Note: the PDK is modified. The flow below ran on ASAP7 with modified .lib files, in which the cells' delays, pin capacitances and power were randomly rescaled. The results are therefore not those of the original ASAP7. The other PDK files (.lef, .gds, wire RC) are unchanged.

### config.mk
export PLATFORM = asap7
export DESIGN_NAME = pi_key_capture
export DESIGN_NICKNAME = d
export VERILOG_FILES = /design/src/rtl/pi_key_capture_pkg.sv /design/src/rtl/pi_debounce_bit.sv /design/src/rtl/pi_key_capture.sv
export SDC_FILE = /design/constraint.sdc
export NUM_CORES = 1
export LEC_CHECK = 0
export ABC_AREA = 1
export BC_NLDM_LIB_FILES = /design/modified/asap7sc7p5t_AO_RVT_FF_nldm_211120.lib /design/modified/asap7sc7p5t_INVBUF_RVT_FF_nldm_220122.lib /design/modified/asap7sc7p5t_OA_RVT_FF_nldm_211120.lib /design/modified/asap7sc7p5t_SIMPLE_RVT_FF_nldm_211120.lib /design/modified/asap7sc7p5t_SEQ_RVT_FF_nldm_220123.lib
export BUFFER_PORTS_ARGS = -buffer_cell BUFx2_ASAP7_75t_R
export CAP_MARGIN = 10
export CORE_MARGIN = 1.5
export CORE_UTILIZATION = 55
export CORNER = BC
export CTS_CLUSTER_DIAMETER = 25
export DETAILED_ROUTE_END_ITERATION = 10
export PLACE_DENSITY = 0.78
export SYNTH_ARGS = -nofsm -noshare
export SYNTH_HDL_FRONTEND = slang
export SYNTH_SLANG_ARGS = --single-unit
### constraint.sdc
# times in ps, capacitances in fF
create_clock -name clk -period 271 [get_ports clk]
set_clock_uncertainty 5 [all_clocks]
set_input_delay 54.2 -clock clk [delete_from_list [all_inputs] [get_ports clk]]
set_output_delay 54.2 -clock clk [all_outputs]
set_load 0.5 [all_outputs]
### src/rtl/pi_key_capture_pkg.sv
// Shared constants for the key-capture PIO: register word addresses and
// edge-selection encodings.
package pi_key_capture_pkg;

  localparam logic [1:0] ADDR_DATA     = 2'd0;
  localparam logic [1:0] ADDR_IRQ_MASK = 2'd2;
  localparam logic [1:0] ADDR_EDGECAP  = 2'd3;

  localparam int EDGE_RISE = 0;
  localparam int EDGE_FALL = 1;
  localparam int EDGE_ANY  = 2;

endpackage

### src/rtl/pi_debounce_bit.sv
// One input bit: 2-flop synchronizer followed by a stable-count debouncer.
// update/new_value strobe the cycle whose clk edge will change stable.
module pi_debounce_bit #(
  parameter int DEBOUNCE_CYCLES = 50000
) (
  input  logic clk,
  input  logic reset_n,
  input  logic in_bit,
  output logic stable,
  output logic update,
  output logic new_value
);

  localparam int CW = $clog2(DEBOUNCE_CYCLES) + 1;
  localparam logic [CW-1:0] CNT_LAST = CW'(DEBOUNCE_CYCLES - 1);

  logic          sync1;
  logic          sync2;
  logic [CW-1:0] count;

  assign update    = (sync2 != stable) && (count == CNT_LAST);
  assign new_value = sync2;

  always_ff @(posedge clk or negedge reset_n) begin
    if (!reset_n) begin
      sync1  <= 1'b0;
      sync2  <= 1'b0;
      count  <= '0;
      stable <= 1'b0;
    end else begin
      sync1 <= in_bit;
      sync2 <= sync1;
      // Any return to the stable level restarts the count, rejecting short glitches.
      if (sync2 == stable) begin
        count <= '0;
      end else if (count == CNT_LAST) begin
        stable <= sync2;
        count  <= '0;
      end else begin
        count <= count + CW'(1);
      end
    end
  end

endmodule

### src/rtl/pi_key_capture.sv
// Avalon-MM input PIO: debounced key/switch inputs, sticky edge capture
// with write-1-to-clear, maskable level interrupt.
module pi_key_capture
  import pi_key_capture_pkg::*;
#(
  parameter int WIDTH           = 4,
  parameter int DEBOUNCE_CYCLES = 50000,
  parameter int ACTIVE_LOW      = 1,
  parameter int EDGE_TYPE       = 0
) (
  input  logic             clk,
  input  logic             reset_n,
  input  logic [WIDTH-1:0] in_port,
  input  logic [1:0]       address,
  input  logic             chipselect,
  input  logic             write_n,
  input  logic [31:0]      writedata,
  output logic [31:0]      readdata,
  output logic             irq
);

  logic [WIDTH-1:0] in_x;
  logic [WIDTH-1:0] stable;
  logic [WIDTH-1:0] update;
  logic [WIDTH-1:0] new_value;
  logic [WIDTH-1:0] edge_pulse;
  logic [WIDTH-1:0] irq_mask;
  logic [WIDTH-1:0] edgecapture;
  logic [WIDTH-1:0] clear_mask;
  logic             wr_en;
  logic [31:0]      rd_mux;
  logic             unused_wdata;

  assign in_x = (ACTIVE_LOW != 0) ? ~in_port : in_port;

  for (genvar i = 0; i < WIDTH; i++) begin : g_bit
    pi_debounce_bit #(
      .DEBOUNCE_CYCLES(DEBOUNCE_CYCLES)
    ) u_debounce (
      .clk      (clk),
      .reset_n  (reset_n),
      .in_bit   (in_x[i]),
      .stable   (stable[i]),
      .update   (update[i]),
      .new_value(new_value[i])
    );
  end

  always_comb begin
    case (EDGE_TYPE)
      EDGE_FALL: edge_pulse = update & ~new_value;
      EDGE_ANY:  edge_pulse = update;
      default:   edge_pulse = update & new_value;
    endcase
  end

  assign wr_en        = chipselect && !write_n;
  assign clear_mask   = (wr_en && (address == ADDR_EDGECAP)) ? writedata[WIDTH-1:0] : '0;
  assign unused_wdata = ^writedata;

  always_comb begin
    rd_mux = '0;
    case (address)
      ADDR_DATA:     rd_mux[WIDTH-1:0] = stable;
      ADDR_IRQ_MASK: rd_mux[WIDTH-1:0] = irq_mask;
      ADDR_EDGECAP:  rd_mux[WIDTH-1:0] = edgecapture;
      default:       rd_mux = '0;
    endcase
  end

  always_ff @(posedge clk or negedge reset_n) begin
    if (!reset_n) begin
      irq_mask    <= '0;
      edgecapture <= '0;
      readdata    <= '0;
    end else begin
      if (wr_en && (address == ADDR_IRQ_MASK)) begin
        irq_mask <= writedata[WIDTH-1:0];
      end
      // OR-ing the new pulses after the clear makes a same-cycle set win.
      edgecapture <= (edgecapture & ~clear_mask) | edge_pulse;
      readdata    <= rd_mux;
    end
  end

  assign irq = |(edgecapture & irq_mask);

endmodule

### asap7_excerpts/config.mk
# From asap7/config.mk (excerpt)
# The design's config.mk overrides what is set with ?=.
export DONT_USE_CELLS          = *x1p*_ASAP7* *xp*_ASAP7*
export DONT_USE_CELLS          += SDF* ICG*
export PLACE_DENSITY ?= 0.60
export MIN_ROUTING_LAYER       ?= M2
export MIN_CLK_ROUTING_LAYER   ?= M4
export MAX_ROUTING_LAYER       ?= M7
### asap7_excerpts/tech.lef
# From asap7/lef/asap7_tech_1x_201209.lef (excerpt)
LAYER M2
  TYPE ROUTING ;
  DIRECTION HORIZONTAL ;
  WIDTH 0.018 ;
  PITCH 0.045 0.036 ;
END M2
LAYER M3
  TYPE ROUTING ;
  DIRECTION VERTICAL ;
  PITCH 0.036 ;
  WIDTH 0.018 ;
END M3
LAYER M4
  TYPE ROUTING ;
  DIRECTION HORIZONTAL ;
  PITCH 0.048 ;
  WIDTH 0.024 ;
END M4
LAYER M5
  TYPE ROUTING ;
  DIRECTION VERTICAL ;
  PITCH 0.048 ;
  WIDTH 0.024 ;
END M5
LAYER M6
  TYPE ROUTING ;
  DIRECTION HORIZONTAL ;
  PITCH 0.064 ;
  WIDTH 0.032 ;
END M6
LAYER M7
  TYPE ROUTING ;
  DIRECTION VERTICAL ;
  PITCH 0.064 ;
  WIDTH 0.032 ;
  TYPE ROUTING ;
  DIRECTION VERTICAL ;
END M7
# From asap7/lef/asap7sc7p5t_28_R_1x_220121a.lef (excerpt)
SITE asap7sc7p5t
  CLASS CORE ;
  SIZE 0.054 BY 0.270 ;
END asap7sc7p5t
### asap7_excerpts/setRC.tcl
# From asap7/setRC.tcl (excerpt)
# kohm/um and fF/um, for estimates until the routed wires are extracted.
set_layer_rc -layer M2 -resistance 4.62311E-02 -capacitance 1.84542E-01
set_layer_rc -layer M3 -resistance 3.63251E-02 -capacitance 1.53955E-01
set_layer_rc -layer M4 -resistance 2.03083E-02 -capacitance 1.89434E-01
set_layer_rc -layer M5 -resistance 1.93005E-02 -capacitance 1.71593E-01
set_layer_rc -layer M6 -resistance 1.18619E-02 -capacitance 1.76146E-01
set_layer_rc -layer M7 -resistance 1.25311E-02 -capacitance 1.47030E-01
set_wire_rc -signal -resistance 3.23151E-02 -capacitance 1.73323E-01
set_wire_rc -clock -resistance 5.13971E-02 -capacitance 1.44549E-01
### asap7_excerpts/modified/cells.lib
/* modified .lib: these are not the original PDK's values */
/* Excerpt of the modified library that the flow read. Cells: for some kinds of gate, the type with
   the most instances after synthesis of run 1. Some cells of the worst setup path after synthesis
   of run 1 are included. Delay tables are given for some arcs of that path, cut to the rows and
   columns near its slews and loads. Of an arc's conditions, only those that set its delay on the
   path are kept. The other tables are samples, cut to their first index points. All files have the
   units and conditions of the first. Everything else is left out. */
/* /design/modified/asap7sc7p5t_AO_RVT_FF_nldm_211120.lib (modified) */
library (asap7sc7p5t_AO_RVT_FF_nldm_211120) {
  delay_model : table_lookup;
  capacitive_load_unit (1,ff);
  leakage_power_unit : "1pW";
  time_unit : "1ps";
  voltage_unit : "1V";
  nom_voltage : 0.77;
  lu_table_template (delay_template_7x7_x1) {
    variable_1 : input_net_transition;
    variable_2 : total_output_net_capacitance;
  }
  cell (AOI21x1_ASAP7_75t_R) {
    area : 0.11664;
    leakage_power () {
      value : 108.262;
    }
    pin (Y) {
      direction : output;
      function : "(!A1 * !B) + (!A2 * !B)";
      timing () {
        related_pin : "A1";
        timing_sense : negative_unate;
        timing_type : combinational;
        cell_rise (delay_template_7x7_x1) {
          index_1 ("5, 10, 20");
          index_2 ("0.36, 0.72");
          values ( \
            "5.07292, 5.95371", \
            "5.8721, 6.85127", \
            "6.9655, 8.09298" \
          );
        }
      }
    }
    pin (A1) {
      direction : input;
      capacitance : 1.01663;
      rise_capacitance : 1.00309;
      fall_capacitance : 1.01663;
    }
    pin (A2) {
      direction : input;
      capacitance : 0.893611;
      rise_capacitance : 0.892849;
      fall_capacitance : 0.893611;
    }
    pin (B) {
      direction : input;
      capacitance : 1.01813;
      rise_capacitance : 1.01813;
      fall_capacitance : 1.01609;
    }
  }
}
/* /design/modified/asap7sc7p5t_INVBUF_RVT_FF_nldm_220122.lib (modified) */
library (asap7sc7p5t_INVBUF_RVT_FF_nldm_211120) {
  lu_table_template (delay_template_7x7_x1) {
    variable_1 : input_net_transition;
    variable_2 : total_output_net_capacitance;
  }
  power_lut_template (power_template_7x7_x1) {
    variable_1 : input_transition_time;
    variable_2 : total_output_net_capacitance;
  }
  cell (BUFx2_ASAP7_75t_R) {
    area : 0.0729;
    leakage_power () {
      value : 105.244;
    }
    pin (Y) {
      direction : output;
      function : "A";
      timing () {
        related_pin : "A";
        timing_sense : positive_unate;
        timing_type : combinational;
        cell_rise (delay_template_7x7_x1) {
          index_1 ("5, 10");
          index_2 ("1.44, 2.88");
          values ( \
            "14.6296, 17.2662", \
            "16.3875, 19.0174" \
          );
        }
      }
    }
    pin (A) {
      direction : input;
      capacitance : 0.68668;
      rise_capacitance : 0.68668;
      fall_capacitance : 0.68628;
    }
  }
  cell (INVx1_ASAP7_75t_R) {
    area : 0.04374;
    leakage_power () {
      value : 42.4011;
    }
    pin (Y) {
      direction : output;
      function : "!A";
      timing () {
        related_pin : "A";
        timing_sense : negative_unate;
        timing_type : combinational;
        cell_rise (delay_template_7x7_x1) {
          index_1 ("5, 10, 20");
          index_2 ("0.72, 1.44, 2.88");
          values ( \
            "4.47881, 6.18182, 9.51658", \
            "5.75337, 7.632, 10.9517", \
            "7.55712, 10.0525, 13.9846" \
          );
        }
      }
      internal_power () {
        related_pin : "A";
        rise_power (power_template_7x7_x1) {
          index_1 ("5, 10");
          index_2 ("0.72, 1.44");
          values ( \
            "0.24666, 0.254037", \
            "0.237491, 0.241931" \
          );
        }
      }
    }
    pin (A) {
      direction : input;
      capacitance : 0.55381;
      rise_capacitance : 0.553779;
      fall_capacitance : 0.55381;
    }
  }
}
/* /design/modified/asap7sc7p5t_OA_RVT_FF_nldm_211120.lib (modified) */
library (asap7sc7p5t_OA_RVT_FF_nldm_211120) {
  lu_table_template (delay_template_7x7_x1) {
    variable_1 : input_net_transition;
    variable_2 : total_output_net_capacitance;
  }
  cell (OA21x2_ASAP7_75t_R) {
    area : 0.10206;
    leakage_power () {
      value : 161.014;
    }
    pin (Y) {
      direction : output;
      function : "(A1 * B) + (A2 * B)";
      timing () {
        related_pin : "A1";
        timing_sense : positive_unate;
        timing_type : combinational;
        cell_rise (delay_template_7x7_x1) {
          index_1 ("5, 10");
          index_2 ("1.44, 2.88, 5.76");
          values ( \
            "23.828, 27.6833, 34.2871", \
            "26.0544, 29.9107, 36.5094" \
          );
        }
      }
    }
    pin (A1) {
      direction : input;
      capacitance : 0.643091;
      rise_capacitance : 0.634525;
      fall_capacitance : 0.643091;
    }
    pin (A2) {
      direction : input;
      capacitance : 0.67443;
      rise_capacitance : 0.67443;
      fall_capacitance : 0.674358;
    }
    pin (B) {
      direction : input;
      capacitance : 0.661774;
      rise_capacitance : 0.661774;
      fall_capacitance : 0.654422;
    }
  }
}
/* /design/modified/asap7sc7p5t_SIMPLE_RVT_FF_nldm_211120.lib (modified) */
library (asap7sc7p5t_SIMPLE_RVT_FF_nldm_250407) {
  lu_table_template (delay_template_7x7) {
    variable_1 : input_net_transition;
    variable_2 : total_output_net_capacitance;
  }
  power_lut_template (power_template_7x7) {
    variable_1 : input_transition_time;
    variable_2 : total_output_net_capacitance;
  }
  cell (AND3x1_ASAP7_75t_R) {
    area : 0.08748;
    cell_leakage_power : 66.4168;
    leakage_power () {
      value : 66.4168;
    }
    pin (Y) {
      direction : output;
      function : "(A * B * C)";
      timing () {
        related_pin : "A";
        timing_sense : positive_unate;
        timing_type : combinational;
        cell_rise (delay_template_7x7) {
          index_1 ("5, 10");
          index_2 ("0.72, 1.44");
          values ( \
            "12.9879, 15.0987", \
            "14.0233, 16.1224" \
          );
        }
      }
    }
    pin (A) {
      direction : input;
      capacitance : 0.77092;
      rise_capacitance : 0.769858;
      fall_capacitance : 0.77092;
    }
    pin (B) {
      direction : input;
      capacitance : 0.722687;
      rise_capacitance : 0.722687;
      fall_capacitance : 0.709506;
    }
    pin (C) {
      direction : input;
      capacitance : 0.761592;
      rise_capacitance : 0.761592;
      fall_capacitance : 0.747504;
    }
  }
  cell (NAND2x1_ASAP7_75t_R) {
    area : 0.08748;
    cell_leakage_power : 73.0228;
    leakage_power () {
      value : 73.0228;
    }
    pin (Y) {
      direction : output;
      function : "(!A) + (!B)";
    }
    pin (A) {
      direction : input;
      capacitance : 1.1653;
      rise_capacitance : 1.1653;
      fall_capacitance : 1.12893;
    }
    pin (B) {
      direction : input;
      capacitance : 1.16699;
      rise_capacitance : 1.16526;
      fall_capacitance : 1.16699;
    }
  }
  cell (NAND2x2_ASAP7_75t_R) {
    area : 0.1458;
    pin (Y) {
      direction : output;
      function : "(!A) + (!B)";
      timing () {
        related_pin : "B";
        timing_sense : negative_unate;
        timing_type : combinational;
        cell_rise (delay_template_7x7) {
          index_1 ("20, 40");
          index_2 ("2.88, 5.76");
          values ( \
            "16.4653, 22.1209", \
            "21.7208, 29.1443" \
          );
        }
      }
    }
    pin (A) {
      direction : input;
      capacitance : 2.26702;
      rise_capacitance : 2.26702;
      fall_capacitance : 2.19909;
    }
    pin (B) {
      direction : input;
      capacitance : 2.3995;
      rise_capacitance : 2.39539;
      fall_capacitance : 2.3995;
    }
  }
  cell (NOR2x1_ASAP7_75t_R) {
    area : 0.08748;
    cell_leakage_power : 52.7538;
    leakage_power () {
      value : 52.7538;
    }
    pin (Y) {
      direction : output;
      function : "(!A * !B)";
      timing () {
        related_pin : "A";
        timing_sense : negative_unate;
        timing_type : combinational;
        cell_fall (delay_template_7x7) {
          index_1 ("10, 20, 40, 80");
          index_2 ("2.88, 5.76");
          values ( \
            "10.9925, 16.4181", \
            "13.5071, 18.966", \
            "17.4773, 23.974", \
            "22.7978, 31.3215" \
          );
        }
      }
      internal_power () {
        related_pin : "B";
        rise_power (power_template_7x7) {
          index_1 ("5, 10");
          index_2 ("0.72, 1.44");
          values ( \
            "0.611916, 0.626057", \
            "0.596193, 0.607921" \
          );
        }
      }
    }
    pin (A) {
      direction : input;
      capacitance : 1.03497;
      rise_capacitance : 1.00011;
      fall_capacitance : 1.03497;
    }
    pin (B) {
      direction : input;
      capacitance : 1.04898;
      rise_capacitance : 1.04898;
      fall_capacitance : 1.04712;
    }
  }
  cell (NOR2x2_ASAP7_75t_R) {
    area : 0.1458;
    pin (Y) {
      direction : output;
      function : "(!A * !B)";
      timing () {
        related_pin : "B";
        timing_sense : negative_unate;
        timing_type : combinational;
        cell_rise (delay_template_7x7) {
          index_1 ("20, 40, 80");
          index_2 ("1.44, 2.88");
          values ( \
            "7.40602, 9.63048", \
            "9.31384, 12.1974", \
            "11.808, 15.6039" \
          );
        }
      }
    }
    pin (A) {
      direction : input;
      capacitance : 2.00289;
      rise_capacitance : 1.93684;
      fall_capacitance : 2.00289;
    }
    pin (B) {
      direction : input;
      capacitance : 2.11525;
      rise_capacitance : 2.11525;
      fall_capacitance : 2.11124;
    }
  }
  cell (TIEHIx1_ASAP7_75t_R) {
    area : 0.04374;
    cell_leakage_power : 0.882143;
    leakage_power () {
      value : 0.882143;
    }
    pin (H) {
      direction : output;
      function : "1";
    }
  }
  cell (XOR2x1_ASAP7_75t_R) {
    area : 0.17496;
    pin (Y) {
      direction : output;
      function : "(A * !B) + (!A * B)";
      timing () {
        related_pin : "A";
        timing_sense : positive_unate;
        timing_type : combinational;
        when : "!B";
        cell_fall (delay_template_7x7) {
          index_1 ("20, 40");
          index_2 ("1.44, 2.88, 5.76");
          values ( \
            "21.7368, 24.2191, 28.4298", \
            "25.4103, 27.9905, 32.3074" \
          );
        }
      }
    }
    pin (A) {
      direction : input;
      capacitance : 1.39437;
      rise_capacitance : 1.39437;
      fall_capacitance : 1.38391;
    }
    pin (B) {
      direction : input;
      capacitance : 1.39147;
      rise_capacitance : 1.39147;
      fall_capacitance : 1.34113;
    }
  }
  cell (XOR2x2_ASAP7_75t_R) {
    area : 0.16038;
    cell_leakage_power : 205.036;
    leakage_power () {
      value : 205.036;
    }
    pin (Y) {
      direction : output;
      function : "(A * !B) + (!A * B)";
    }
    pin (A) {
      direction : input;
      capacitance : 0.816577;
      rise_capacitance : 0.75335;
      fall_capacitance : 0.816577;
    }
    pin (B) {
      direction : input;
      capacitance : 0.887027;
      rise_capacitance : 0.887027;
      fall_capacitance : 0.881664;
    }
  }
}
/* /design/modified/asap7sc7p5t_SEQ_RVT_FF_nldm_220123.lib (modified) */
library (asap7sc7p5t_SEQ_RVT_FF_nldm_220123) {
  lu_table_template (delay_template_7x7) {
    variable_1 : input_net_transition;
    variable_2 : total_output_net_capacitance;
  }
  power_lut_template (passive_power_template_7x1) {
    variable_1 : input_transition_time;
  }
  cell (DFFASRHQNx1_ASAP7_75t_R) {
    area : 0.37908;
    leakage_power () {
      value : 247.872;
    }
    pin (QN) {
      direction : output;
      function : "IQN";
      timing () {
        related_pin : "CLK";
        timing_sense : non_unate;
        timing_type : rising_edge;
        cell_rise (delay_template_7x7) {
          index_1 ("5, 10");
          index_2 ("1.44, 2.88, 5.76, 11.52");
          values ( \
            "40.8806, 46.7685, 56.5432, 73.1709", \
            "42.421, 48.3117, 58.0845, 74.7495" \
          );
        }
      }
    }
    pin (CLK) {
      direction : input;
      capacitance : 0.417616;
      rise_capacitance : 0.417616;
      fall_capacitance : 0.417455;
      internal_power () {
        when : "(!D * !RESETN * !SETN * !QN)";
        rise_power (passive_power_template_7x1) {
          index_1 ("5, 10");
          values ( \
            "0.47499, 0.468117" \
          );
        }
      }
    }
    pin (D) {
      direction : input;
      capacitance : 0.517446;
      rise_capacitance : 0.517446;
      fall_capacitance : 0.515024;
    }
    pin (RESETN) {
      direction : input;
      capacitance : 0.666414;
      rise_capacitance : 0.666414;
      fall_capacitance : 0.664251;
    }
    pin (SETN) {
      direction : input;
      capacitance : 0.966502;
      rise_capacitance : 0.964551;
      fall_capacitance : 0.966502;
    }
    ff (IQN,IQNN) {
      clear : "!SETN";
      clocked_on : "CLK";
      next_state : "!D";
      preset : "!RESETN";
    }
  }
}
(results with the modified .lib)
### Word level (Yosys, flattened, before mapping)

Cells that the tools add are included.

| storage, ports and cells | value |
|---|---|
| bits in registers | 92 |
| logic and storage cells | 71 |
| output and inout bits | 33 |

| cells by class | value |
|---|---|
| add/subtract/negate cells | 4 |
| reduce and logical (&&, ||, !) cells | 14 |
| bitwise gates (word level) | 10 |
| mux-type cells | 10 |
| eq/ne operators | 14 |

Operator list:

| kind | count |
|---|---|
| $mux 17 | 8 |
| $add 17x1->17 const B | 4 |
| $eq 17x16->1 const B | 4 |
| $and 4x4->4 | 3 |
| $pmux 4 s3 | 1 |
| $not 4->4 | 2 |
| $reduce_and 2->1 | 4 |
| $logic_and 1x1->1 | 7 |
| $eq 1x1->1 | 4 |
| $eq 2x2->1 const B | 2 |
| $mux 4 | 1 |
| $ne 1x1->1 | 4 |
| $not 1->1 | 4 |
| $or 4x4->4 | 1 |
| $reduce_or 4->1 | 1 |
| $logic_not 2->1 | 1 |
| $logic_not 1->1 | 1 |

### Logic depth before layout (Yosys ltp)

Gate-level depths: netlist of run 1.

| depth | value |
|---|---|
| depth after elaboration | 7 |
| mapped depth | 8 |

### Cells and area by module

A second synthesis of run 1 with hierarchy kept.

| unflattened totals | value |
|---|---|
| cells, all modules | 666 |
| area total of the unflattened synthesis | 84.637 um^2 |

Modules (own cells, without submodules):

| module | area each (um^2) | cells each | instances |
|---|---|---|---|
| pi_debounce_bit | 18.035 | 138 | 4 |
| pi_key_capture | 12.495 | 114 | 1 |

### Worst setup path after synthesis of run 1

No wires, ideal clock.

| timing path | value |
|---|---|
| path kind | reg2reg |
| from | register g_bit[3].u_debounce.count[6] |
| to | register g_bit[3].u_debounce.count[8] |
| slack | 118.8 ps |
| period minus slack after synthesis | 152.2 ps |
| data required time | 251.1 ps |
| arrival time | 132.2 ps |
| stages on the path, launching flop included | 6 |
| path buffers | 0 |
| cells stage by stage | DFFASRHQNx1 NOR2x1 NAND2x2 NOR3x2 XOR2x1 NOR2x2 |

| on the way | value |
|---|---|
| word-level cells in the longest chain between the ends | 3 |
| elaborated cells between the ends (all ways) | 4 |
| those cells by class | add/sub: 1; eq/ne: 1; mux: 2 |

RTL lines:

| element | RTL line | RTL |
|---|---|---|
| start: declaration | pi_debounce_bit.sv:19 | `logic [CW-1:0] count;` |
| start signal: assignment | pi_debounce_bit.sv:40 | `count <= count + CW'(1);` |
| $add 17x1->17 / $eq 17x16->1 (equally long branches) | pi_debounce_bit.sv:40, pi_debounce_bit.sv:36 |  |
| $mux 17 * | pi_debounce_bit.sv:36 | `end else if (count == CNT_LAST) begin` |
| $mux 17 * | pi_debounce_bit.sv:34 | `if (sync2 == stable) begin` |

Mark *: on every way between the ends. The rest lies on a longest branch, timed or not.
A chain may end at the register's enable or synchronous reset.

### Worst setup path in the final report of run 1

| timing path | value |
|---|---|
| from | register edgecapture[0] |
| to | output irq |

| on the way | value |
|---|---|
| word-level cells in the longest chain between the ends | 2 |

RTL lines:

| element | RTL line | RTL |
|---|---|---|
| start: declaration | pi_key_capture.sv:28 | `logic [WIDTH-1:0] edgecapture;` |
| start signal: assignment | pi_key_capture.sv:81 | `edgecapture <= (edgecapture & ~clear_mask) \| edge_pulse;` |
| $and 4x4->4 | pi_key_capture.sv:86 | `assign irq = \|(edgecapture & irq_mask);` |
| $reduce_or 4->1 | pi_key_capture.sv:86 |  |
| end: declaration | pi_key_capture.sv:19 | `output logic irq` |

No other way between the ends.

### Use of the excerpt's cells after synthesis of run 1

Instances and area:

| cell | count | area (um^2) |
|---|---|---|
| NOR2x1 | 112 | 9.798 |
| INVx1 | 109 | 4.768 |
| DFFASRHQNx1 | 92 | 34.875 |
| AND3x1 | 47 | 4.112 |
| AOI21x1 | 39 | 4.549 |
| BUFx2 | 28 | 2.041 |
| XOR2x2 | 12 | 1.925 |
| NAND2x1 | 12 | 1.050 |
| NOR2x2 | 6 | 0.875 |
| OA21x2 | 6 | 0.612 |
| XOR2x1 | 2 | 0.350 |
| NAND2x2 | 1 | 0.146 |
| TIEHIx1 | 1 | 0.044 |
| other types (15) | 122 | 14.405 |
| total | 589 | 79.548 |

### Worst setup path after synthesis of run 1, arc by arc

No wires, ideal clock.

| start of the path | value |
|---|---|
| path kind | reg2reg |
| launch clock arrival | 0.0 ps |

Arcs:

| cell | arc | transitions | slew at the input (ps) | load (fF) | cell delay (ps) | arrival at the output (ps) |
|---|---|---|---|---|---|---|
| DFFASRHQNx1 | CLK -> QN | rise -> rise | 0.0 | 4.49 | 50.7 | 50.7 |
| NOR2x1 | A -> Y | rise -> fall | 37.0 | 3.08 | 17.3 | 68.0 |
| NAND2x2 | B -> Y | fall -> rise | 20.5 | 3.80 | 18.4 | 86.4 |
| NOR3x2 | A -> Y | rise -> fall | 24.7 | 7.41 | 16.1 | 102.5 |
| XOR2x1 | A -> Y | fall -> fall | 24.3 | 2.11 | 23.7 | 126.2 |
| NOR2x2 | B -> Y | fall -> rise | 20.7 | 0.52 | 6.0 | 132.2 |

| end of the path | value |
|---|---|
| arrival time | 132.2 ps |
| data required time | 251.1 ps |
| slack | 118.8 ps |

(results with the modified .lib)
==> summary by stage, run 1 <==
Yosys
In this run, synthesis produced a sequential element count of around 90. The sequential element share of the synthesized area is a little over two fifths. Yosys attributes the largest share of cell area to DFFASRHQNx1_ASAP7_75t_R (44%), NOR2x1_ASAP7_75t_R (12%), INVx1_ASAP7_75t_R (6.0%).

The number of instances in the synthesized netlist is between 500 and 600. Synthesis instantiated 28 different standard cells from the library. In this run the mean area of a mapped cell was 0.135 um2. The top cell type's share of synthesized area is a little over two fifths. Of all flip-flops after synthesis, the portion carrying an async set or reset was 100%. In the synthesized netlist the dominant register cell turns out to be DFFASRHQNx1_ASAP7_75t_R. The cell area after synthesis is ~80 um2. The cell accounting for the most synthesized area is DFFASRHQNx1_ASAP7_75t_R. For this run, the number of Yosys warnings is 1.

Detailed routing
For this run, design rule violations remaining after detail routing come to 0. The mean routed wirelength per cell is approximately 1.5 um. The routed layout has about 5000 vias.

The count of antenna-violating nets left after detailed routing is 0. Dividing the detail-routed via count by the number of cells gives approximately 6. The total routed wirelength is between 1000 and 1500 um.

The first-iteration detailed-routing DRC count is 104. Before antenna repair, the detailed router went through 3 iterations.

Setup path
The kind of end point of the critical path is an output port. The reg2reg setup slack is about 110 ps. In this run the worst setup path begins at edgecapture[0]$_DFF_PN0_.

The largest fanout on the critical path is 2. The worst register-to-register path ends at g_bit[3].u_debounce.count[8]$_DFF_PN0_. The launch point of the worst reg-to-reg path is g_bit[3].u_debounce.count[6]$_DFF_PN0_. The path type of the worst setup path is reg -> out. STA classifies the critical path startpoint as a flip-flop. The number of cells on the worst reg-to-reg path is 5. The arrival time of the worst setup path is around 160 ps. The critical path endpoint is irq. For the worst setup path, the data required time is 212 ps.

Place
The total instance count after detailed placement is around 800. Routability-driven placement finished with a final weighted congestion of about 0.51. The total half-perimeter wirelength after legalization and detailed placement is approximately 950 um. During placement, the flow inserted port buffers numbering 18.

Clock tree
The TritonCTS buffer count is 9. The buffer levels on the longest clock path is 2. The tree is rooted in a BUFx4_ASAP7_75t_R.

The register clock-pin slew on the reported worst setup and hold paths is 21 ps. Clock latency on the worst-skew pair, taken at its later pin, is roughly 57 ps. The clock sink total is between 90 and 100. The count of H-tree levels built during CTS is 3. TritonCTS built the clock tree.

Final layout
The number of inserted diodes is 0. The share of post-route cells with drive strength above 1 is 18.1%. Relative to the synthesized area, the layout overhead comes to 11.5%. Once layout is complete, the cells apart from fillers number between 800 and 900. The count of nets after finishing is 757.

Floorplan
In this run the vertical extent of the chip is 15.0 um. The I/O pin total is 75. The die covers ~230 um2.

The die boundary width is between 15 and 20 um. The initial standard-cell utilization of the core is a little under three fifths. Row generation in the floorplan step produced 44 rows.

The core box area is 142 um2.

Global routing
For this run the aggregate overflow at the end of global routing stands at 0. The global routing usage summed across all routing layers is under 10%. Entering global routing, the biggest net connects 47 pins. The number of global-route vias before repair is between 4000 and 5000. The wire length of the first global-routing pass is approximately 2100 um.

Power
The worst ir drop on vdd is ~3.4 mV. The reported leakage power is 45.8 nW. The power density of the placed cells is between 10000 and 15000 nW/um2. The share of total power dissipated in the clock network is about a third. The switching portion of total power is around 25%. The net switching power is between 0.0002 and 0.00025 W.

Per report_power, the sequential group accounts for 54.1% of the total. The combinational share of power is a little under an eighth. The internal power of the cells is 0.000673 W.

Timing
The highest achievable clock rate is between 4000 and 5000 MHz. The clock period could shrink to ~220 ps. On the final layout, the worst hold slack is ~5.6 ps. In this run the tightest slew margin relative to its limit is 73.1%. The setup-violating endpoint count in the final report is 0. The number of slew-limit violations in the final report is 0. The final worst-path cycle share is 81.8%.

At the pin with the least slew margin, the transition time is ~86 ps. The hold violation count in the final report was 0. Setup repair after global routing left no endpoint under its margin. Adding up every negative setup slack in the final design gives 0 ps.

Outcome
The flow ran to the end, and the final reports show no timing, DRC or antenna violations.

Run
Max-cap violations in this run came to 0.

Hold path
The path class of the tightest hold or removal check is in -> reg.
==> flip-flops by register name, indices dropped and copies added (netlist names) <==
signal	count
g_bit.u_debounce.count	68
edgecapture	4
g_bit.u_debounce.new_value	4
g_bit.u_debounce.stable	4
g_bit.u_debounce.sync1	4
irq_mask	4
readdata	4
==> worst min-delay path by stage <==
stage,start,endpoint,slack (ps),cells after the start
finish,writedata[0],irq_mask[0]$_DFFE_PN0P_,6,2
global route,writedata[2],irq_mask[2]$_DFFE_PN0P_,2,2
CTS,reset_n,g_bit[2].u_debounce.count[10]$_DFF_PN0_,0.4,1
detailed placement,g_bit[3].u_debounce.sync1$_DFF_PN0_,g_bit[3].u_debounce.new_value$_DFF_PN0_,25,1
global placement,g_bit[0].u_debounce.sync1$_DFF_PN0_,g_bit[0].u_debounce.new_value$_DFF_PN0_,25,1
floorplan,g_bit[0].u_debounce.sync1$_DFF_PN0_,g_bit[0].u_debounce.new_value$_DFF_PN0_,24,1
==> timing repair <==
| item | in CTS | in global routing |
|---|---|---|
| hold buffers | 4 | 1 |
| resized for setup | 0 | 0 |
| setup buffers | 0 | 0 |
| endpoints found under the hold margin | 4 | 3 |
==> cell usage in the layout, fill, tap and decap left out, drive strengths merged <==
cell	instances
INV	119
NOR2	118
DFFASRHQN	92
TIEHI	92
AND3	50
AND2	46
AOI21	39
BUF	36
TIELO	28
AO21	17
AND4	14
XOR2	14
NAND2	13
AOI211	12
NOR3	10
AO31	7
OA21	6
XNOR2	4
OAI21	1
AOI22	1
AO221	1
==> power groups by stage <==
stage          combinational, W  clock [W]  sequential (W)
2_1_floorplan         0.0000859          0        0.000501
3_3_place_gp           0.000103          0        0.000502
3_5_place_dp           0.000105          0        0.000502
4_1_cts                0.000107   0.000311        0.000488
5_1_grt                0.000115   0.000329        0.000489
6_report               0.000108   0.000305        0.000488
==> per-stage QoR <==
step / setup WS (ps) / utilization (%) / power, W / cell area (um2)
after global routing: 39.8 / 62.3 / 0.000933 / 88.7
after detailed placement: 107 / 60.9 / 0.000607 / 86.8
after CTS: 46.5 / 62.3 / 0.000906 / 88.7
final: 49.3 / 62.3 / 0.000901 / 88.7
after floorplan: 119 / - / 0.000587 / 84.7
after global placement: 110 / 60.9 / 0.000605 / 86.8
==> final cells by class <==
class	count	area (um2)
Tie cell	120	5.25
Tap cell	88	2.57
Clock buffer	11	1.27
Inverter	114	5.06
Multi-Input combinational cell	353	37.5
Clock inverter	5	0.321
Sequential cell	92	34.9
Fill cell	760	53.7
Timing Repair Buffer	25	1.91
==> logic make-up (layout without fill, tap and decap cells) <==
logic type	after synthesis	count (layout)	synth area share [%]
AOI/OAI and AO/OA	84	84	13.6
and+or+nand+nor	251	251	29.9
xor gates and xnor gates	18	18	3.67
other	2	120	0.110
DFF	92	92	43.8
buffers and inverters	142	155	8.93
==> Yosys cell counts (8+ instances only) <==
cell                     instances
NOR2x1_ASAP7_75t_R             112
INVx1_ASAP7_75t_R              109
DFFASRHQNx1_ASAP7_75t_R         92
AND3x1_ASAP7_75t_R              47
AND2x2_ASAP7_75t_R              43
AOI21x1_ASAP7_75t_R             39
BUFx2_ASAP7_75t_R               28
AO21x1_ASAP7_75t_R              17
AND4x1_ASAP7_75t_R              14
AOI211x1_ASAP7_75t_R            12
NAND2x1_ASAP7_75t_R             12
XOR2x2_ASAP7_75t_R              12
NOR3x1_ASAP7_75t_R               8
==> worst max-delay path, stage by stage, from the launching register on <==
cell	delay [ps]
DFFASRHQNx1_ASAP7_75t_R	47
INVx1_ASAP7_75t_R	10
AOI22x1_ASAP7_75t_R	9
INVx1_ASAP7_75t_R	5
AO221x1_ASAP7_75t_R	19
BUFx2_ASAP7_75t_R	16
==> per-layer routing <==
layer	track usage (%)	wire (um)
M7	0	0
M6	0	0
M5	2.59	43
M4	1.80	83
M3	14.2	620
M2	15.8	487
(Power assumes the default switching activity.)
==> run 2, diff against run 1 <==
==> constraint.sdc (replaced) <==
# times in ps, capacitances in fF
create_clock -name clk -period 230 [get_ports clk]
set_clock_uncertainty 5 [all_clocks]
set_input_delay 46 -clock clk [delete_from_list [all_inputs] [get_ports clk]]
set_output_delay 46 -clock clk [all_outputs]
set_load 0.5 [all_outputs]
(results with the modified .lib)
==> summary by stage, run 2 (synthesis results as in run 1) <==
Clock tree
The latest clock arrival within the worst-skew pair is 57 ps (about the same). The post-cts sizing count is 0 (unchanged). The buffer levels on the longest clock path was 2 (unchanged). The tree is rooted in a BUFx4_ASAP7_75t_R. The number of buffers added to fix hold violations after cts is 12 (+8). The TritonCTS buffer count is 9 (unchanged). TritonCTS built the clock tree. The register clock-pin slew on the reported worst setup and hold paths is 21 ps (about the same). The setup fix buffers added after clock tree synthesis is 0 (unchanged). The count of H-tree levels built during CTS was 3 (unchanged).

The clock sink total is 92 (unchanged).

Global routing
The global routing usage summed across all routing layers came to 6.98% (-0.050 points). The final global-route overflow total came to 0 (unchanged). The number of global-route vias before repair is 4822 (+1.0%). The pin count of the biggest net entering global routing is 34 (-28%). The wire length of the first global-routing pass is 2120 um (-0.56%).

Floorplan
The y dimension of the die is 15.0 um (unchanged). The core box area is 142 um2 (unchanged). The die boundary width was 15.0 um (unchanged). The number of placement rows is 44 (unchanged). The total die area came to 226 um2 (unchanged). The I/O pin total came to 75 (unchanged). The initial standard-cell utilization of the core was 55.9% (unchanged).

Run
The reported max-cap violation count came to 0 (unchanged).

Power
The worst ir drop on vdd is 3.35 mV (-2.6%). The reported leakage power is 46.4 nW (+1.2%). The power consumption is 0.00106 W (+18%). The power density of the placed cells is 11900 nW/um2 (+17%).

Setup path
The largest fanout on the critical path came to 2 (unchanged). Walking the worst path, the cells encountered are INVx1 > AOI22x1 > INVx1 > AO221x1 > BUFx2. The length in cells of the worst reg-to-reg path is 5 (unchanged). The worst setup path is launched from a flip-flop. The delay contributed by the slowest stage of the critical path is 47 ps (about the same). The arrival time of the worst setup path came to 163 ps (about the same). The cell family with the largest share of critical-path delay is flip-flops. Among the stages of the critical path, the cell type that occurs most often is INVx1_ASAP7_75t_R. The destination of the worst register-to-register timing path is g_bit[1].u_debounce.count[8]$_DFF_PN0_. The number of buffers and inverters on the critical path was 3 (unchanged). The required time of the critical path was 179 ps (-33 ps). The worst setup path is of the reg -> out kind. Among all stages on the critical path, the largest delay is contributed by DFFASRHQNx1_ASAP7_75t_R. The worst setup path is captured at an output port. The worst register-to-register path begins at g_bit[1].u_debounce.count[6]$_DFF_PN0_. The reg2reg setup slack is 66 ps (-40 ps).

Timing
The number of slew-limit violations in the final report is 0 (unchanged). The setup-violating endpoint count in the final report was 0 (unchanged). Setup repair after global routing left no endpoint under its margin.

The transition time at the pin with the least slew margin is 122 ps (+35.7 ps). Based on the critical path, the design can be clocked at up to 4680 MHz. The final worst-path cycle share is 92.9%. The hold violation count in the final report was 0 (unchanged). Subtracting the final worst setup slack from the clock period gives 214 ps.

The worst slew slack as a fraction of its limit was 61.9% (-11 points). The final total negative setup slack is 0 ps (unchanged).

Final layout
Compared with the post-synthesis result, the final layout area differs by 12.4%. The number of flip-flops in the largest register is 68 (unchanged). Leaving out fill and tap cells, the most frequent cell in the layout is NOR2x1_ASAP7_75t_R.

Counting flops per register, the top entry is g_bit.u_debounce.count. The number of inserted diodes came to 0 (unchanged). The count of nets after finishing was 765 (+1.1%).

The top cell types in the final layout, fill and taps aside, are NOR2x1_ASAP7_75t_R (112), INVx1_ASAP7_75t_R (111), DFFASRHQNx1_ASAP7_75t_R (92), TIEHIx1_ASAP7_75t_R (92), AND3x1_ASAP7_75t_R (47). The number of filler cells placed in the layout is 772 (+1.6%). The share of post-route cells with drive strength above 1 is 19.0% (+0.93 points).

Detailed routing
The count of antenna-violating nets left after detailed routing is 0 (unchanged). The vias after detailed routing is 4965 (+0.91%). The number of remaining DRC errors is 0 (unchanged). The number of search-and-repair iterations in the first detailed-routing pass is 3 (unchanged).

The first-iteration detailed-routing DRC count is 82 (-21%). The detail-routed via count per cell is 6.09 (about the same). The total routed wirelength is 1250 um (+0.81%). The mean routed wirelength per cell is 1.53 um (about the same).

Hold path
The class of the worst hold path is in -> async.

Outcome
The flow ran to the end, and the final reports show no timing, DRC or antenna violations.

Place
The count of buffers inserted at the top-level ports is 18 (unchanged). The total half-perimeter wirelength after legalization and detailed placement came to 968 um (+1.5%). The routability congestion estimate is 0.517 (+1.3%).
run 2: cell count changes in the layout (fill, tap and decap cells not counted):
| cell | previous run | this run |
|---|---|---|
| BUFx4f_ASAP7_75t_R | 0 | 1 |
| BUFx5_ASAP7_75t_R | 1 | 0 |
| BUFx6f_ASAP7_75t_R | 1 | 3 |
| BUFx2_ASAP7_75t_R | 23 | 30 |
| BUFx3_ASAP7_75t_R | 1 | 0 |
| INVx1_ASAP7_75t_R | 112 | 111 |
run 2: worst register-to-register path: cells and delay by family (launching register included):
family | cells | stage delay [ps]
XOR/XNOR | 1 | 26
flip-flops | 1 | 57
AND/OR/NAND/NOR | 4 | 62
run 2: power breakdown:
| part | switching, W | internal (W) |
|---|---|---|
| Clock | 0.000183 | 0.000175 |
| Sequential | 0.0000174 | 0.000557 |
| Combinational | 0.0000716 | 0.0000602 |
run 2: metrics by stage:
stage                     worst slack (ps)  utilization (%)  instances  hold slack [ps]  instance area, um2
after global routing                  6.65             62.8        815             1.49                89.4
after global placement                71.6             61.1        788             24.9                87.0
final                                 16.4             62.8        815             1.65                89.4
after floorplan                       77.8                -        707             23.9                84.7
after CTS                             13.5             62.8        815             1.64                89.4
after detailed placement              69.9             61.1        788             24.7                87.0
run 2: how the worst max path moves through the flow:
stage,cells after the start,startpoint,to
floorplan,5,g_bit[3].u_debounce.count[6]$_DFF_PN0_,g_bit[3].u_debounce.count[8]$_DFF_PN0_
finish,5,edgecapture[0]$_DFF_PN0_,irq
CTS,5,edgecapture[0]$_DFF_PN0_,irq
global placement,5,g_bit[3].u_debounce.count[6]$_DFF_PN0_,g_bit[3].u_debounce.count[8]$_DFF_PN0_
detailed placement,5,g_bit[3].u_debounce.count[6]$_DFF_PN0_,g_bit[3].u_debounce.count[8]$_DFF_PN0_
global route,5,edgecapture[0]$_DFF_PN0_,irq
run 2: final cells by class:
class / count / area (um2) / area share [%]
clock buffers: 11 / 1.27 / 1.42
clock inverters: 4 / 0.277 / 0.310
inverters: 114 / 5.06 / 5.66
multi-input cells: 353 / 37.5 / 41.9
flip-flops and latches: 92 / 34.9 / 39.0
well taps: 88 / 2.57 / 2.87
tie cells: 120 / 5.25 / 5.87
repair buffers: 33 / 2.62 / 2.94
run 2: per-layer routing:
layer | global-route usage (%) | wire length, um | share of wire, % | vias to the layer above
M1 | - | - | - | 1963
M2 | 15.5 | 474 | 38 | 2748
M3 | 14.3 | 636 | 51 | 216
M4 | 2.13 | 97 | 7.8 | 38
M5 | 2.12 | 37 | 3.0 | 0
M6 | 0 | 0 | 0 | 0
M7 | 0 | 0 | 0 | -
==> run 3, diff against run 2 <==
--- a/config.mk
+++ b/config.mk
@@ -9,7 +9,7 @@
 export BC_NLDM_LIB_FILES = /design/modified/asap7sc7p5t_AO_RVT_FF_nldm_211120.lib /design/modified/asap7sc7p5t_INVBUF_RVT_FF_nldm_220122.lib /design/modified/asap7sc7p5t_OA_RVT_FF_nldm_211120.lib /design/modified/asap7sc7p5t_SIMPLE_RVT_FF_nldm_211120.lib /design/modified/asap7sc7p5t_SEQ_RVT_FF_nldm_220123.lib
 export BUFFER_PORTS_ARGS = -buffer_cell BUFx2_ASAP7_75t_R
 export CAP_MARGIN = 10
-export CORE_MARGIN = 1.5
+export CORE_MARGIN = 1
 export CORE_UTILIZATION = 55
 export CORNER = BC
 export CTS_CLUSTER_DIAMETER = 25
(results with the modified .lib)
==> summary by stage, run 3 (synthesis results as in run 1) <==
Setup path
The master of the slowest instance on the critical path is DFFASRHQNx1_ASAP7_75t_R. The arrival time of the worst setup path was 164 ps (+2 ps). The largest fanout on the critical path came to 2 (unchanged). STA classifies the critical path endpoint as an output port. The delay contributed by the slowest stage of the critical path is 47 ps (about the same). The number of buffers and inverters on the critical path came to 3 (unchanged).

The beginning of the critical path is edgecapture[1]$_DFF_PN0_. The most frequent cell on the critical path is INVx1_ASAP7_75t_R. The cell family with the largest share of critical-path delay is flip-flops. Walking the worst path, the cells encountered are INVx1 > AOI22x1 > INVx1 > AO221x1 > BUFx2. The worst register-to-register path begins at g_bit[3].u_debounce.count[6]$_DFF_PN0_. The worst setup path is launched from a flip-flop. The required time of the critical path was 179 ps (about the same). The worst setup path is of the reg -> out kind.

Power
The power density of the placed cells is 12500 nW/um2 (+5.2%). The worst ir drop on vdd is 4.08 mV (+22%). The reported leakage power is 46.9 nW (+0.94%).

Hold path
The worst hold path startpoint is writedata[1]. The path class of the tightest hold or removal check is in -> reg.

Floorplan
The I/O pin total is 75 (unchanged). The y dimension of the die is 14.0 um (-6.7%). The total die area is 197 um2 (-13%). The initial standard-cell utilization of the core is 55.9% (unchanged). The core box area is 142 um2 (unchanged). The die boundary width is 14.0 um (-6.7%). The number of placement rows was 44 (unchanged).

Final layout
The final core utilization is 63.1% (+0.33 points). The number of standard cells in the layout, taps in and fillers out is 818 (+0.37%). The count of nets after finishing was 767 (+0.26%).

The share of post-route cells with drive strength above 1 is 19.6% (+0.61 points). The leading cell type in the layout, fill and taps excluded is NOR2x1_ASAP7_75t_R. The register with the most flip-flops in the final layout is g_bit.u_debounce.count. The number of inserted diodes was 0 (unchanged).

The area growth from synthesis to layout is 13.0%. The number of flip-flops in the largest register is 68 (unchanged). Leaving out fill and tap cells, the most frequent cells in the layout are NOR2x1_ASAP7_75t_R (112), INVx1_ASAP7_75t_R (109), DFFASRHQNx1_ASAP7_75t_R (92), TIEHIx1_ASAP7_75t_R (92), AND3x1_ASAP7_75t_R (47). The number of filler cells placed in the layout came to 735 (-4.8%).

Detailed routing
The number of search-and-repair iterations in the first detailed-routing pass was 4 (+1). The highest signal layer in the routed design is M5. The count of antenna-violating nets left after detailed routing came to 0 (unchanged). The vias after detailed routing is 4926 (-0.79%).

The total length of routed M4 wires is 79 um (-19%). The mean routed wirelength per cell came to 1.49 um (-2.5%). The number of remaining DRC errors is 0 (unchanged). The detail-routed via count per cell is 6.02 (-1.1%). The first-iteration detailed-routing DRC count is 99 (+21%).

The total routed wirelength is 1220 um (-2.2%). The total routed wire length on the M2 layer is 466 um (-1.7%). The wire length on M3 came to 633 um (-0.47%).

Timing
The hold violation count in the final report is 0 (unchanged). The worst slew slack as a fraction of its limit is 75.5% (+14 points). The final worst-path cycle share is 93.6% (+0.71 points).

The number of slew-limit violations in the final report is 0 (unchanged). The final total negative setup slack was 0 ps (unchanged). The setup-violating endpoint count in the final report is 0 (unchanged). The transition time at the pin with the least slew margin was 78.3 ps (-43.6 ps).

Setup repair after global routing left no endpoint under its margin. The time the worst path needs with I/O delays and setup was 215 ps (+1.64 ps). The highest achievable clock rate came to 4650 MHz (-0.76%).

Outcome
The run finished with clean final reports.

Global routing
The global routing usage summed across all routing layers is 8.11% (+1.1 points). The number of global-route vias before repair is 4833 (+0.23%). The pin count of the biggest net entering global routing is 28 (-18%). The final global-route overflow total came to 0 (unchanged). The wire length of the first global-routing pass came to 2090 um (-1.7%).

Place
The count of buffers inserted at the top-level ports is 18 (unchanged). The total instance count after detailed placement came to 788 (unchanged). The total half-perimeter wirelength after legalization and detailed placement came to 946 um (-2.3%). The routability congestion estimate is 0.510 (-1.4%).

Clock tree
The tree is rooted in a BUFx4_ASAP7_75t_R. The latest clock arrival within the worst-skew pair was 58 ps (about the same). The TritonCTS buffer count came to 9 (unchanged).

The setup fix buffers added after clock tree synthesis is 0 (unchanged). The buffer levels on the longest clock path is 2 (unchanged). The register clock-pin slew on the reported worst setup and hold paths is 21 ps (about the same). TritonCTS built the clock tree. The count of H-tree levels built during CTS is 3 (unchanged). The clock sink total is 92 (unchanged).

Run
The reported max-cap violation count is 0 (unchanged).
-- run 3: worst reg2reg max path, delay by kind of cell (launching register included) --
family	cells	stage delay (ps)
simple gates	4	63
flops	1	60
xor+xnor	1	25
-- run 3: layer usage --
metal / GRT usage (%) / up-vias
M4: 2.24 / 42
M7: 0 / -
M3: 16.8 / 184
M5: 2.91 / 0
M1: - / 1968
M6: 0 / 0
M2: 17.7 / 2732
-- run 3: path summary, 6_finish.rpt --
path / end / depth (start not counted) / slack, ps
worst max-delay path: irq / 5 / 15
worst min-delay path: irq_mask[1]$_DFFE_PN0P_ / 3 / 10
worst max register to register: g_bit[3].u_debounce.count[8]$_DFF_PN0_ / 5 / 64
worst min register to register: g_bit[3].u_debounce.new_value$_DFF_PN0_ / 1 / 23
max in group asynchronous: g_bit[3].u_debounce.count[5]$_DFF_PN0_ / 4 / 139
min in group asynchronous: g_bit[1].u_debounce.count[9]$_DFF_PN0_ / 3 / 15
-- run 3: timing repair --
item	4_1_cts	5_1_grt
endpoints found under the hold margin	29	1
hold buffers	13	1
gates resized for setup	0	0
-- run 3: layout make-up --
cell class	count	area [um2]	share of cell area, %
multi-input combinational	353	37.5	41.7
tap	88	2.57	2.86
clock inverter	1	0.102	0.114
inverter	114	5.06	5.63
sequential	92	34.9	38.8
tie	120	5.25	5.84
clock buffer	15	1.82	2.03
timing repair buffer	35	2.71	3.02
-- run 3: through the flow --
| stage | setup slack, ps | hold WS [ps] | total power [W] | area, um2 |
|---|---|---|---|---|
| after floorplan | 77.8 | 23.9 | 0.000691 | 84.7 |
| after global placement | 71.2 | 25.3 | 0.000714 | 86.9 |
| after detailed placement | 69.1 | 25.2 | 0.000716 | 86.9 |
| after CTS | 13.5 | 2.87 | 0.00113 | 89.8 |
| after global routing | 5.86 | 7.37 | 0.00116 | 89.9 |
| final | 14.7 | 10.4 | 0.00112 | 89.9 |
-- run 3: power by group --
group          internal, W  total (W)  switching (W)
registers         0.000557   0.000575      0.0000175
logic            0.0000602   0.000132      0.0000714
clock network     0.000230   0.000418       0.000189
total             0.000847    0.00112       0.000277
